## src/rtl/freq_counter_mc.sv

```systemverilog
// rtl/freq_counter_mc.sv - multi-channel gate-width / period counter in the clk_samp domain (optional FREQ_CNT_SAT_EN: saturating counters)
module freq_counter_mc #(
    parameter int NUM_CH      = 4,
    parameter int CNT_W       = 32,
    parameter int SYNC_STAGES = 2,
    parameter int MODE        = 0
) (
    input  logic                     clk_samp,
    input  logic                     sys_if_rstn,
    input  logic [NUM_CH-1:0]        en_sample,
    output logic [NUM_CH*CNT_W-1:0]  clk_count,
    output logic [NUM_CH-1:0]        count_valid,
    output logic [NUM_CH-1:0]        count_ovf
);

    localparam bit              PERIOD_MODE = (MODE != 0);
    localparam logic [CNT_W-1:0] CNT_ONES   = '1;
    localparam logic [CNT_W-1:0] CNT_ONE    = CNT_W'(1);

    // Synchroniser chains and delayed copy of each synchronised input
    logic [SYNC_STAGES-1:0] sync_q [NUM_CH];
    logic [SYNC_STAGES-1:0] sync_d [NUM_CH];
    logic [NUM_CH-1:0]      dly_q, dly_d;

    // Registered edge pulses
    logic [NUM_CH-1:0]      start_q, start_d;
    logic [NUM_CH-1:0]      end_q, end_d;

    // Fills with ones after reset; edge detection stays masked until the
    // synchroniser and delay flop both hold post-reset samples, so an input
    // already high at reset release is not mistaken for a rising edge.
    logic [SYNC_STAGES:0]   prime_q, prime_d;

    // Running counters and their overflow history
    logic [CNT_W-1:0]       cnt_q [NUM_CH];
    logic [CNT_W-1:0]       cnt_d [NUM_CH];
    logic [NUM_CH-1:0]      ovf_q, ovf_d;
    logic [NUM_CH-1:0]      armed_q, armed_d;

    // Published results
    logic [CNT_W-1:0]       res_q [NUM_CH];
    logic [CNT_W-1:0]       res_d [NUM_CH];
    logic [NUM_CH-1:0]      valid_q, valid_d;
    logic [NUM_CH-1:0]      ovf_out_q, ovf_out_d;

    // Synchronise inputs and detect rising/falling edges of the synchronised level
    always_comb begin
        prime_d = {prime_q[SYNC_STAGES-1:0], 1'b1};
        dly_d   = '0;
        start_d = '0;
        end_d   = '0;
        for (int i = 0; i < NUM_CH; i++) begin
            sync_d[i]  = {sync_q[i][SYNC_STAGES-2:0], en_sample[i]};
            dly_d[i]   = sync_q[i][SYNC_STAGES-1];
            start_d[i] = prime_q[SYNC_STAGES] &  sync_q[i][SYNC_STAGES-1] & ~dly_q[i];
            end_d[i]   = prime_q[SYNC_STAGES] & ~sync_q[i][SYNC_STAGES-1] &  dly_q[i];
        end
    end

    // Running counter: restart at 1 on start, otherwise count up and flag overflow
    always_comb begin
        ovf_d   = ovf_q;
        armed_d = armed_q | start_q;
        for (int i = 0; i < NUM_CH; i++) begin
            cnt_d[i] = cnt_q[i];
            if (start_q[i]) begin
                cnt_d[i] = CNT_ONE;
                ovf_d[i] = 1'b0;
            end else begin
                if (cnt_q[i] == CNT_ONES) begin
                    ovf_d[i] = 1'b1;
                end
`ifdef FREQ_CNT_SAT_EN
                if (cnt_q[i] != CNT_ONES) begin
                    cnt_d[i] = cnt_q[i] + CNT_ONE;
                end
`else
                cnt_d[i] = cnt_q[i] + CNT_ONE;
`endif
            end
        end
    end

    // Publish the pre-update count on end (gate mode) or start (period mode) once armed
    always_comb begin
        valid_d   = '0;
        ovf_out_d = ovf_out_q;
        for (int i = 0; i < NUM_CH; i++) begin
            res_d[i] = res_q[i];
            if ((PERIOD_MODE ? start_q[i] : end_q[i]) && armed_q[i]) begin
                res_d[i]     = cnt_q[i];
                ovf_out_d[i] = ovf_q[i];
                valid_d[i]   = 1'b1;
            end
        end
    end

    // State registers, all cleared asynchronously by sys_if_rstn
    always_ff @(posedge clk_samp or negedge sys_if_rstn) begin
        if (!sys_if_rstn) begin
            prime_q   <= '0;
            dly_q     <= '0;
            start_q   <= '0;
            end_q     <= '0;
            ovf_q     <= '0;
            armed_q   <= '0;
            valid_q   <= '0;
            ovf_out_q <= '0;
            for (int i = 0; i < NUM_CH; i++) begin
                sync_q[i] <= '0;
                cnt_q[i]  <= '0;
                res_q[i]  <= '0;
            end
        end else begin
            prime_q   <= prime_d;
            dly_q     <= dly_d;
            start_q   <= start_d;
            end_q     <= end_d;
            ovf_q     <= ovf_d;
            armed_q   <= armed_d;
            valid_q   <= valid_d;
            ovf_out_q <= ovf_out_d;
            for (int i = 0; i < NUM_CH; i++) begin
                sync_q[i] <= sync_d[i];
                cnt_q[i]  <= cnt_d[i];
                res_q[i]  <= res_d[i];
            end
        end
    end

    for (genvar g = 0; g < NUM_CH; g++) begin : g_out
        assign clk_count[g*CNT_W +: CNT_W] = res_q[g];
    end

    assign count_valid = valid_q;
    assign count_ovf   = ovf_out_q;

endmodule

```

## config.mk

```make
export PLATFORM = ihp-sg13g2
export DESIGN_NAME = freq_counter_mc
export DESIGN_NICKNAME = d
export VERILOG_FILES = /design/src/rtl/freq_counter_mc.sv
export SDC_FILE = /design/constraint.sdc
export NUM_CORES = 1
export LEC_CHECK = 0
export BUFFER_PORTS_ARGS = -buffer_cell sg13g2_buf_1
export CORE_AREA = 22 22 281 181
export CTS_BUF_LIST = sg13g2_buf_4 sg13g2_buf_8 sg13g2_buf_16
export DETAILED_ROUTE_END_ITERATION = 7
export DIE_AREA = 0 0 303 203
export PLACE_DENSITY = 0.83
export RECOVER_POWER = 50
export SYNTH_ARGS = -nofsm -noshare
export SYNTH_HDL_FRONTEND = slang
export SYNTH_SLANG_ARGS = --single-unit
```

## constraint.sdc

```tcl
create_clock -name clk_samp -period 2.2 [get_ports clk_samp]
set_input_delay 0.11 -clock clk_samp [delete_from_list [all_inputs] [get_ports clk_samp]]
set_output_delay 0.11 -clock clk_samp [all_outputs]
set_load 0.02 [all_outputs]
```

==> results of run 1 <==
-- report_power, final --
group	internal (W)	switching, W
Combinational	0.000288	0.000402
Sequential	0.00771	0.000191
Clock	0.00293	0.00151
Total	0.0109	0.00210
-- what timing repair did --
item | in CTS | in global routing
hold endpoints to repair | 4 | 0
setup buffers | 0 | 0
resized for setup | 0 | 0
hold buffers | 4 | 0
-- metal layers --
metal / share of wire [%] / global-route usage, % / wire (um)
Metal2: 54 / 19.9 / 21000
Metal5: 0 / 0 / 0
Metal4: 1.6 / 0.139 / 605
Metal3: 45 / 13.3 / 17400
-- final timing paths --
| kind | from | to | slack [ps] | cells past startpoint |
|---|---|---|---|---|
| setup / recovery | cnt_q[32] | cnt_q[52] | 530 | 6 |
| hold / removal | sync_d[5] | dly_d[1] | 190 | 0 |
| setup reg to reg | cnt_q[32] | cnt_q[52] | 530 | 6 |
| hold reg to reg | sync_d[5] | dly_d[1] | 190 | 0 |
| max in group asynchronous | sys_if_rstn | clk_count[51] | 1070 | 5 |
| min in group asynchronous | sys_if_rstn | clk_count[117] | 390 | 2 |
-- synth_stat cells, drive strengths merged (26+ instances only) --
library cell    n  area (sq um)
a21oi          27           245
buf            97           905
dfrbpq        295         14500
inv            42           229
mux2          150          2720
nand2          71           515
nand3          33           299
nand4          33           359
nor2          109           791
nor2b          40           363
nor3           30           272
nor4           26           381
o21ai          57           517
xor2           32           464
-- worst max-delay path: stages (launching register included) --
cell and delay (ps):
dfrbpq_1 240, nand4_1 310, or4_1 340, buf_1 170, buf_1 170, nor3_1 130, mux2_1 180
-- per-stage QoR --
stage	total power (W)	hold slack [ps]	instances
finish	0.0130	189	1375
CTS	0.0131	187	1375
floorplan	0.00837	142	1148
detailed placement	0.00865	185	1321
global placement	0.00862	185	1321
global route	0.0134	191	1375
-- cell usage in the layout, fill, tap and decap left out --
| cell type | netlist | routed |
|---|---|---|
| xnor2_1 | 16 | 16 |
| nand2b_1 | 7 | 7 |
| buf_16 | 0 | 40 |
| nand2_1 | 71 | 71 |
| nand3_1 | 33 | 33 |
| nor4_1 | 17 | 17 |
| or3_1 | 18 | 18 |
| dfrbpq_1 | 295 | 295 |
| or4_1 | 3 | 3 |
| and2_1 | 17 | 17 |
| buf_2 | 25 | 4 |
| buf_8 | 6 | 9 |
| nand3b_1 | 3 | 3 |
| inv_1 | 42 | 43 |
| and3_1 | 11 | 11 |
| nor4_2 | 9 | 9 |
| mux2_1 | 150 | 150 |
| o21ai_1 | 57 | 57 |
| buf_1 | 58 | 266 |
| tiehi | 1 | 1 |
| xor2_1 | 32 | 32 |
| nor3_1 | 30 | 30 |
| nor2_1 | 109 | 109 |
| or2_1 | 5 | 5 |
| and4_1 | 20 | 20 |
| nor2b_1 | 40 | 40 |
| nand4_1 | 33 | 33 |
| a21oi_1 | 27 | 27 |
| a21o_1 | 5 | 5 |
| dlygate4sd3_1 | 0 | 4 |
-- final cells by class --
type	instances	area [sq um]
repair buffers	274	2030
inverters	42	229
clock inverters	1	5.44
multi-input cells	713	8230
tie cells	1	7.26
clock buffers	49	2030
fillers	1742	13100
flip-flops and latches	295	14500
-- state kept, by name (all words and copies together), names as in the netlist --
name,flops
prime_q,3
sync_d,4
count_ovf,4
start_q,4
clk_count,128
dly_q,4
count_valid,4
dly_d,4
ovf_q,4
end_q,4
armed_q,4
cnt_q,128
-- cell families (layout without fill, tap and decap cells) --
kind of cell | Yosys count | count (layout) | share of synthesized area, %
simple gates | 426 | 426 | 16.7
flops | 295 | 295 | 60.7
mux | 150 | 150 | 11.4
buf+inv | 139 | 366 | 4.76
compound gates | 89 | 89 | 3.47
xor+xnor | 48 | 48 | 2.92
other cells | 1 | 1 | 0.0305
==> metrics list, run 1 <==
* Critical path fanouts, max: 8
- The number of max-fanout violations in the final report is 0.
* Remaining Overflow, GRT: 0
* Final count of negative-setup-slack endpoints: 0
- Max VDD drop: between 4000 and 5000 uV
- Data arrives at the worst endpoint at 1860 ps.
* Port Buffers: 141
* Tcrit/Tclk final: about three quarters
* Leakage: just over 1000 nW
- Compared with the post-synthesis result, the final layout area differs by 13.3%.
* Fraction of the yosys area taken by sequential cells: between 60 and 70%
- The final layout contains routed wiring with a total length of 38900 um.
- Buffer type at the clock tree root: buf_8
- Core Area: 0.0401 sq mm
* DR WL/cell: 28.3 um
- For this run, design rule violations remaining after detail routing come to 0.
- Final standard cell utilization of the core: just under 70%
* Setup repair after global routing missed its margin: no
- Between clock sinks in the finished design, the worst skew comes to 10.4 ps.
- Predominant post-synthesis flop cell: dfrbpq_1
- DP Worst Slack: approximately 570 ps
- The count of final hold-check violations was 0.
* Maximum level of the CTS H-tree: 3
- Tapcell Cnt: 0
* Post-DP Area: roughly 0.025 sq mm
- After legalization and detailed placement, the total HPWL measured 29100 um.
- Synthesized flop and latch total: around 300
- Layout cell share with drive strength beyond 1: ~4.5%
- At the end of the flow, the number of nets in the layout was roughly 1.4k.
* Worst Hold Class: reg2reg
- The final max-slew violation count is 0.
- Clock-pin slew was measured on the worst setup and hold paths at 30 ps.
- Before antenna repair, the detailed router went through 5 iterations.
- Routability-driven placement finished with a final weighted congestion of around 0.52.
- Count of nets left with antenna violations after detail routing: 0
* Post-synthesis cell area: about 0.024 sq mm
- 0 antenna diodes ended up in the layout.
* WP data required: 2390 ps
* GRT Util Overall: under 10%
- The via count of the first global-routing pass was 9286.
- Setup Total Neg Slack: 0 ps
* Chip width: 303 um
- TritonCTS built the clock tree.
* Wire length of the first global-routing pass: 62000 um
- The worst setup path is captured at a flip-flop.
- Height of the die: 203 um
* Initial Util: 59.4%
* Starting DRT DRC Count: around 440
- Synthesis handed over a netlist of 1148 instances.
- The run finished with clean final reports.
- Netlist cell types: 29
* Launching element type of the critical path: flip-flop
- Power density relative to cell area: 483 mW/mm^2
- For this run, the number of Yosys warnings is 1.
- Antenna violations before repair: 0
- By startpoint and endpoint, the worst setup path is classified as reg2reg.
- Number of primary I/O pins: 142
* Final standard cell area without fillers: about 0.027 sq mm
- Entering global routing, the biggest net connects 9 pins.
* Number of buffers created by CTS: 46
* Clock latency of the later-clocked register in the worst-skew pair: 310 ps
- Summing over every cut layer, the via total after detailed routing is 8801.
- Setup slack closes at 528 ps.
* Pin slew with the least headroom to its limit: 499 ps
- The die covers 0.0615 sq mm.
- The tool flagged a number of max-cap violations equal to 0.
* Max Root-Sink Buffers: 3
- Max_slew headroom: 80.1%
- Synthesis produced a netlist with a net count of 1154.
- Mean instance size in the synthesized netlist: around 21 sq um
* Detail-routed via count per cell: 6.40
- The clock drives between 200 and 300 sinks.
* Number of placement rows: ~40
* Tmin final: ~1700 ps
- Achievable Freq: 0.598 GHz
Note: power is estimated with default switching activity, not from simulation.
==> run 2: changes to the inputs <==
--- a/config.mk
+++ b/config.mk
@@ -6,11 +6,11 @@
 export NUM_CORES = 1
 export LEC_CHECK = 0
 export BUFFER_PORTS_ARGS = -buffer_cell sg13g2_buf_1
-export CORE_AREA = 22 22 281 181
+export CORE_AREA = 22 22 285 183
 export CTS_BUF_LIST = sg13g2_buf_4 sg13g2_buf_8 sg13g2_buf_16
 export DETAILED_ROUTE_END_ITERATION = 7
-export DIE_AREA = 0 0 303 203
-export PLACE_DENSITY = 0.83
+export DIE_AREA = 0 0 307 205
+export PLACE_DENSITY = 0.81
 export RECOVER_POWER = 50
 export SYNTH_ARGS = -nofsm -noshare
 export SYNTH_HDL_FRONTEND = slang
==> constraint.sdc (replaced) <==
create_clock -name clk_samp -period 1.6 [get_ports clk_samp]
set_input_delay 0.08 -clock clk_samp [delete_from_list [all_inputs] [get_ports clk_samp]]
set_output_delay 0.08 -clock clk_samp [all_outputs]
set_load 0.02 [all_outputs]
==> metrics list, run 2 (same netlist as run 1, synthesis figures left out) <==
- Power density relative to cell area: 660 mW/mm^2
- DR WL/cell: 28.0 um
- Leakage: 1090 nW
- The signal on the critical path passes through nand4_1 -> buf_1 -> nor4_1 -> nand4_1 -> a21oi_1.
- From synthesis to final layout, the design area changed by 14.0%.
- Number of max-cap violations: 0
* Number of placement rows: 42
* Height of the die: approximately 210 um
- Core Area: 0.0417 sq mm
- Cell count after placement: 1340
- After layout, the design draws a total of around 0.018 W.
- Wire length reported by the detailed router: 39100 um
- Metal3 capacity usage during global routing: 13.7%
* GRT Util Overall: 8.06%
* Count of TritonRoute iterations in the first routing pass: 4
- After global routing the overflow that remains totals 0.
- Final max-slew violation count: 0
- Using the TritonRoute via totals, the vias-per-cell ratio works out to 6.35.
- Port Buffers: 141
- Max_slew headroom: 82.3%
- Setup violations remaining at the end of the flow were counted as 0.
* Pin slew with the least headroom to its limit: approximately 440 ps
- The number of max-fanout violations in the final report came to 0.
* Post-route worst hold slack: 188 ps
- The worst setup path is launched from a flip-flop.
- The number of antenna violations at the first check in global routing was 0.
- Buffer type at the clock tree root: buf_8
* Vias in the first global route: 9431
- Crit path capture type: flip-flop
- After clock tree synthesis, the clock-pin slew on the worst setup and hold paths is 30 ps.
- Via total after detailed routing: 8849
* Die area: 0.0629 sq mm
* WP data required: 1780 ps
* CTS tree: done
- Tcrit/Tclk final: 90.7%
* Final standard cell utilization of the core: 65.1%
- Chip width: 307 um
* Metal4 track demand over resource in global routing: 0.0412%
- The clock drives 295 sinks.
* Family of cells with the greatest summed delay on the critical path: simple AND/OR/NAND/NOR gates
- Crit path arrival time: 1630 ps
- Between clock sinks in the finished design, the worst skew comes to ~8.4 ps.
- The slowest stage of the critical path belongs to the cell nor4_1.
* Achievable Freq: 0.689 GHz
- In this design, the critical path's most frequently occurring cell is nand4_1.
- Initial Util: 57.1%
- Wire length of the first global-routing pass: 62100 um
- The design received a total of 0 well taps at floorplan.
- IR analysis of the VDD net gives a maximum drop of 10300 uV.
- Once detail routing completed, the nets flagged for antenna violations numbered 0.
* Number of primary I/O pins: 142
- Most frequent standard cell in the layout excluding fill and tap cells: dfrbpq_1
- Net total in the final layout: 1398
* Critical path fanouts, max: 7
- Metal2 capacity usage during global routing: 19.0%
- At the later pin of the worst-skew pair, clock insertion delay measures 300 ps.
* Layout cell share with drive strength beyond 1: a little over 5%
- HPWL after detailed placement: 29000 um
- Worst path bufs/invs: 1
- For this block, the initial DRC count from the detailed router was between 300 and 400.
- Tmin final: 1450 ps
- The longest clock path from root to sink contains 3 buffers.
- Post-detailed-route DRC marker count: 0
- Setup repair after global routing left no endpoint under its margin.
- In the layout the commonest cells are 295 x dfrbpq_1, 276 x buf_1, 150 x mux2_1.
- The clock tree synthesis step divided the H-tree into 3 levels.
- Final std cells w/o fill: ~1.4k
- Setup Total Neg Slack: 0 ps
- Slowest stage delay, CP: just over 400 ps
* Gp weighted congestion: about 0.51
- Number of buffers created by CTS: 46
- Number of cells upsized or downsized after cts: 0
- Worst Hold Class: reg2reg
- The count of final hold-check violations came to 0.
- The critical path is of the reg2reg type.
* Outcome: finished clean
* Antenna diode count: 0
* Pin count of the biggest net entering global routing: 9
- The layer flagged by global routing as most heavily used is Metal2.
-- run 2: repair_timing --
action / 4_1_cts / 5_1_grt
hold buffers: 4 / 0
endpoints found under the hold margin: 4 / 0
setup buffers: 0 / 0
-- run 2: worst register-to-register path: stages (launching register included) --
cell and delay (ps):
dfrbpq_1 250, nand4_1 180, buf_1 150, nor4_1 410, nand4_1 220, a21oi_1 110
-- run 2: layer usage --
layer / wire length [um] / share of wire [%]
Metal5: 0 / 0
Metal4: 346 / 0.89
Metal3: 18000 / 46
Metal2: 20700 / 53
-- run 2: worst paths after layout --
path                              from             to  slack (ps)  depth (start not counted)
setup / recovery             cnt_q[32]      cnt_q[49]         150                          5
hold / removal               sync_d[1]       dly_d[3]         190                          0
setup reg to reg             cnt_q[32]      cnt_q[49]         150                          5
hold reg to reg              sync_d[1]       dly_d[3]         190                          0
max in group asynchronous  sys_if_rstn       ovf_q[0]         790                          5
min in group asynchronous  sys_if_rstn  clk_count[72]         300                          3
-- run 2: area by class of cell --
type	count	area [sq um]
clock inverter	1	5.44
inverter	42	229
fill	1903	14500
clock buffer	49	2030
sequential	295	14500
timing repair buffer	293	2200
tie	1	7.26
multi-input combinational	713	8230
-- run 2: stage by stage --
stage | setup slack [ps] | area (sq um)
after global routing | 69.9 | 27100
final | 149 | 27100
after detailed placement | 194 | 25100
after global placement | 251 | 25100
after CTS | 169 | 27200
after floorplan | 379 | 23800
-- run 2: power breakdown --
group | internal [W] | switching [W]
combinational | 0.000399 | 0.000542
clock | 0.00403 | 0.00209
sequential | 0.0106 | 0.000271
total | 0.0150 | 0.00290
==> run 3: changes to the inputs <==
--- a/config.mk
+++ b/config.mk
@@ -5,13 +5,13 @@
 export SDC_FILE = /design/constraint.sdc
 export NUM_CORES = 1
 export LEC_CHECK = 0
+export ABC_CLOCK_PERIOD_IN_PS = 1600
 export BUFFER_PORTS_ARGS = -buffer_cell sg13g2_buf_1
 export CORE_AREA = 22 22 285 183
 export CTS_BUF_LIST = sg13g2_buf_4 sg13g2_buf_8 sg13g2_buf_16
 export DETAILED_ROUTE_END_ITERATION = 7
 export DIE_AREA = 0 0 307 205
 export PLACE_DENSITY = 0.81
-export RECOVER_POWER = 50
 export SYNTH_ARGS = -nofsm -noshare
 export SYNTH_HDL_FRONTEND = slang
 export SYNTH_SLANG_ARGS = --single-unit
==> metrics list, run 3 (same netlist as run 1, synthesis figures left out) <==
* Commonest cells after routing, fill and taps aside: 295 x dfrbpq_1, 270 x buf_1, 150 x mux2_1
- Outcome: finished clean
* Worst path bufs/invs: 1
- Critical path fanouts, max: 7
* GRT Util Overall: under 10%
- WP data required: ~1800 ps
- The count of nets left with antenna violations once routing finished came out at 0.
* Launching element type of the critical path: flip-flop
- Max_slew headroom: between 80 and 90%
- Antenna diode count: 0
* Crit path capture type: flip-flop
* Tapcell Cnt: 0
- Via total after detailed routing: 8864
* Max Root-Sink Buffers: 3
- Walking the worst path, the cells encountered are nand4_1 -> buf_1 -> nor4_1 -> nand4_1 -> a21oi_1.
- Total power draw: 0.0179 W
- In this run the power spent charging and discharging nets is 0.00290 W.
- After the first detailed-routing iteration, the DRC count stood at 340.
- Post-CTS repair changed the size of 0 cells.
- Net switching is 16.2% of the power.
* Sinks on Clock Net: 295
- Counting the fill cells in the layout gives 1898.
* Antenna violations before repair: 0
- Tmin final: ~1400 ps
- Area Growth Syn to Fin: 14.1%
- Port buffering added 141 buffers.
- In this run the clock root is driven by a buf_8.
* Power density relative to cell area: 660 mW/mm^2
- Skew final: 8.36 ps
* Hold Fails Final Rpt: 0
- Most frequent cell on the critical path: nand4_1
* Core Area: 0.0417 sq mm
* Setup repair after global routing missed its margin: no
* Tcrit/Tclk final: 90.1%
- Max VDD drop: 7640 uV
- Worst-path cell with the longest stage delay: nor4_1
* Gp weighted congestion: 0.505
- Before antenna repair, the detailed router went through 4 iterations.
- Vias in the first global route: 9431
- Chip width: 307 um
- Setup fix buffers added after clock tree synthesis: 0
- Clock share of power: between 30% and 40%
* Number of max-cap violations: 0
- Leakage: 1090 nW
- Height of the die: 205 um
* Maximum level of the CTS H-tree: 3
- After detailed routing, the average wire length per cell comes to 28.0 um.
- Achievable Freq: 0.694 GHz
- Wires add up to ~40000 um.
- 142 I/O pins were placed.
- In the routed design, unresolved DRC markers number 0.
- Measured on the finished design, the core utilization comes to 65.2%.
- For this run, the post-layout net count is 1398.
* Number of placement rows: 42
- Per report_power, the combinational group accounts for 5.3% of the total.
- Final count of negative-setup-slack endpoints: 0
* Slowest stage delay, CP: 400 ps
- Wire length of the first global-routing pass: around 62000 um
- For the pin with the worst max-slew slack, the measured transition is 434 ps.
- The internal power of the cells totals 0.0150 W.
- Power share of the sequential group: 60.6%
- In this design, the largest share of critical-path delay is due to simple AND/OR/NAND/NOR gates.
- Worst Hold Class: in2async
- TritonCTS built the clock tree.
- After clock tree synthesis, the clock-pin slew on the worst setup and hold paths is about 30 ps.
* Clock latency of the later-clocked register in the worst-skew pair: 310 ps
* Initial Util: 57.1%
- Number of buffers created by CTS: 46
- Kind of critical path: reg2reg
* Number of max-fanout violations in the final report: 0
- Final max-slew violation count: 0
* Detail-routed via count per cell: 6.36
* Setup Total Neg Slack: 0 ps
* Layout cell share with drive strength beyond 1: 5.52%
- Pin count of the biggest net entering global routing: 9
- The die covers between 0.06 and 0.07 sq mm.
- Most frequent standard cell in the layout excluding fill and tap cells: dfrbpq_1
- Data on the critical path arrives at its endpoint at 1620 ps.
* HPWL after detailed placement: 29000 um
- After global routing the overflow that remains totals 0.
run 3: cell types whose count changed in the layout (fill, tap and decap cells not counted):
cell	delta
buf_8	+2
buf_1	-6
buf_2	+3
buf_4	+1
run 3: cell type report:
cell class	instances	area, sq um	area share, %
flip-flops and latches	295	14500	53.1
multi-input cells	713	8230	30.3
repair buffers	293	2240	8.25
clock buffers	49	2030	7.45
inverters	42	229	0.841
tie cells	1	7.26	0.0267
clock inverters	1	5.44	0.0200
run 3: through the flow:
stage | instance area (sq um) | hold WS (ps) | cells | setup slack, ps
global route | 27200 | 177 | 1394 | 69.9
global placement | 25100 | 184 | 1340 | 251
CTS | 27200 | 156 | 1394 | 169
floorplan | 23800 | 112 | 1148 | 379
detailed placement | 25100 | 186 | 1340 | 194
finish | 27200 | 180 | 1394 | 158
run 3: what timing repair did:
action,CTS,global route
endpoints found under the hold margin,4,0
hold buffers,4,0
endpoints found under the setup margin,0,0
run 3: worst register-to-register path: stages, from the launching register on:
cell	delay [ps]
dfrbpq_1	250
nand4_1	180
buf_1	150
nor4_1	400
nand4_1	220
a21oi_1	110
run 3: path summary, 6_finish.rpt:
path	slack (ps)	to	cells past startpoint	from
min in group clk_samp	190	dly_d[3]	0	sync_d[1]
setup / recovery	160	cnt_q[49]	5	cnt_q[32]
hold / removal	180	clk_count[72]	3	sys_if_rstn
hold reg to reg	190	dly_d[3]	0	sync_d[1]
setup reg to reg	160	cnt_q[49]	5	cnt_q[32]
max in group asynchronous	950	prime_q[2]	4	sys_if_rstn
run 3: power by group through the flow:
| stage | Clock, W | Sequential [W] | Combinational [W] |
|---|---|---|---|
| 2_1_floorplan | 0 | 0.0110 | 0.000536 |
| 3_3_place_gp | 0 | 0.0109 | 0.000926 |
| 3_5_place_dp | 0 | 0.0109 | 0.000943 |
| 4_1_cts | 0.00618 | 0.0109 | 0.000961 |
| 5_1_grt | 0.00643 | 0.0109 | 0.00105 |
| 6_report | 0.00612 | 0.0109 | 0.000947 |
run 3: routing by layer:
| metal | routed length, um | GRT usage, % | share of wire (%) | up-vias |
|---|---|---|---|---|
| Metal1 | - | - | - | 4647 |
| Metal2 | 20600 | 19.0 | 53 | 4100 |
| Metal3 | 18000 | 13.7 | 46 | 113 |
| Metal4 | 383 | 0.0412 | 0.98 | 4 |
| Metal5 | 13 | 0 | 0.033 | - |
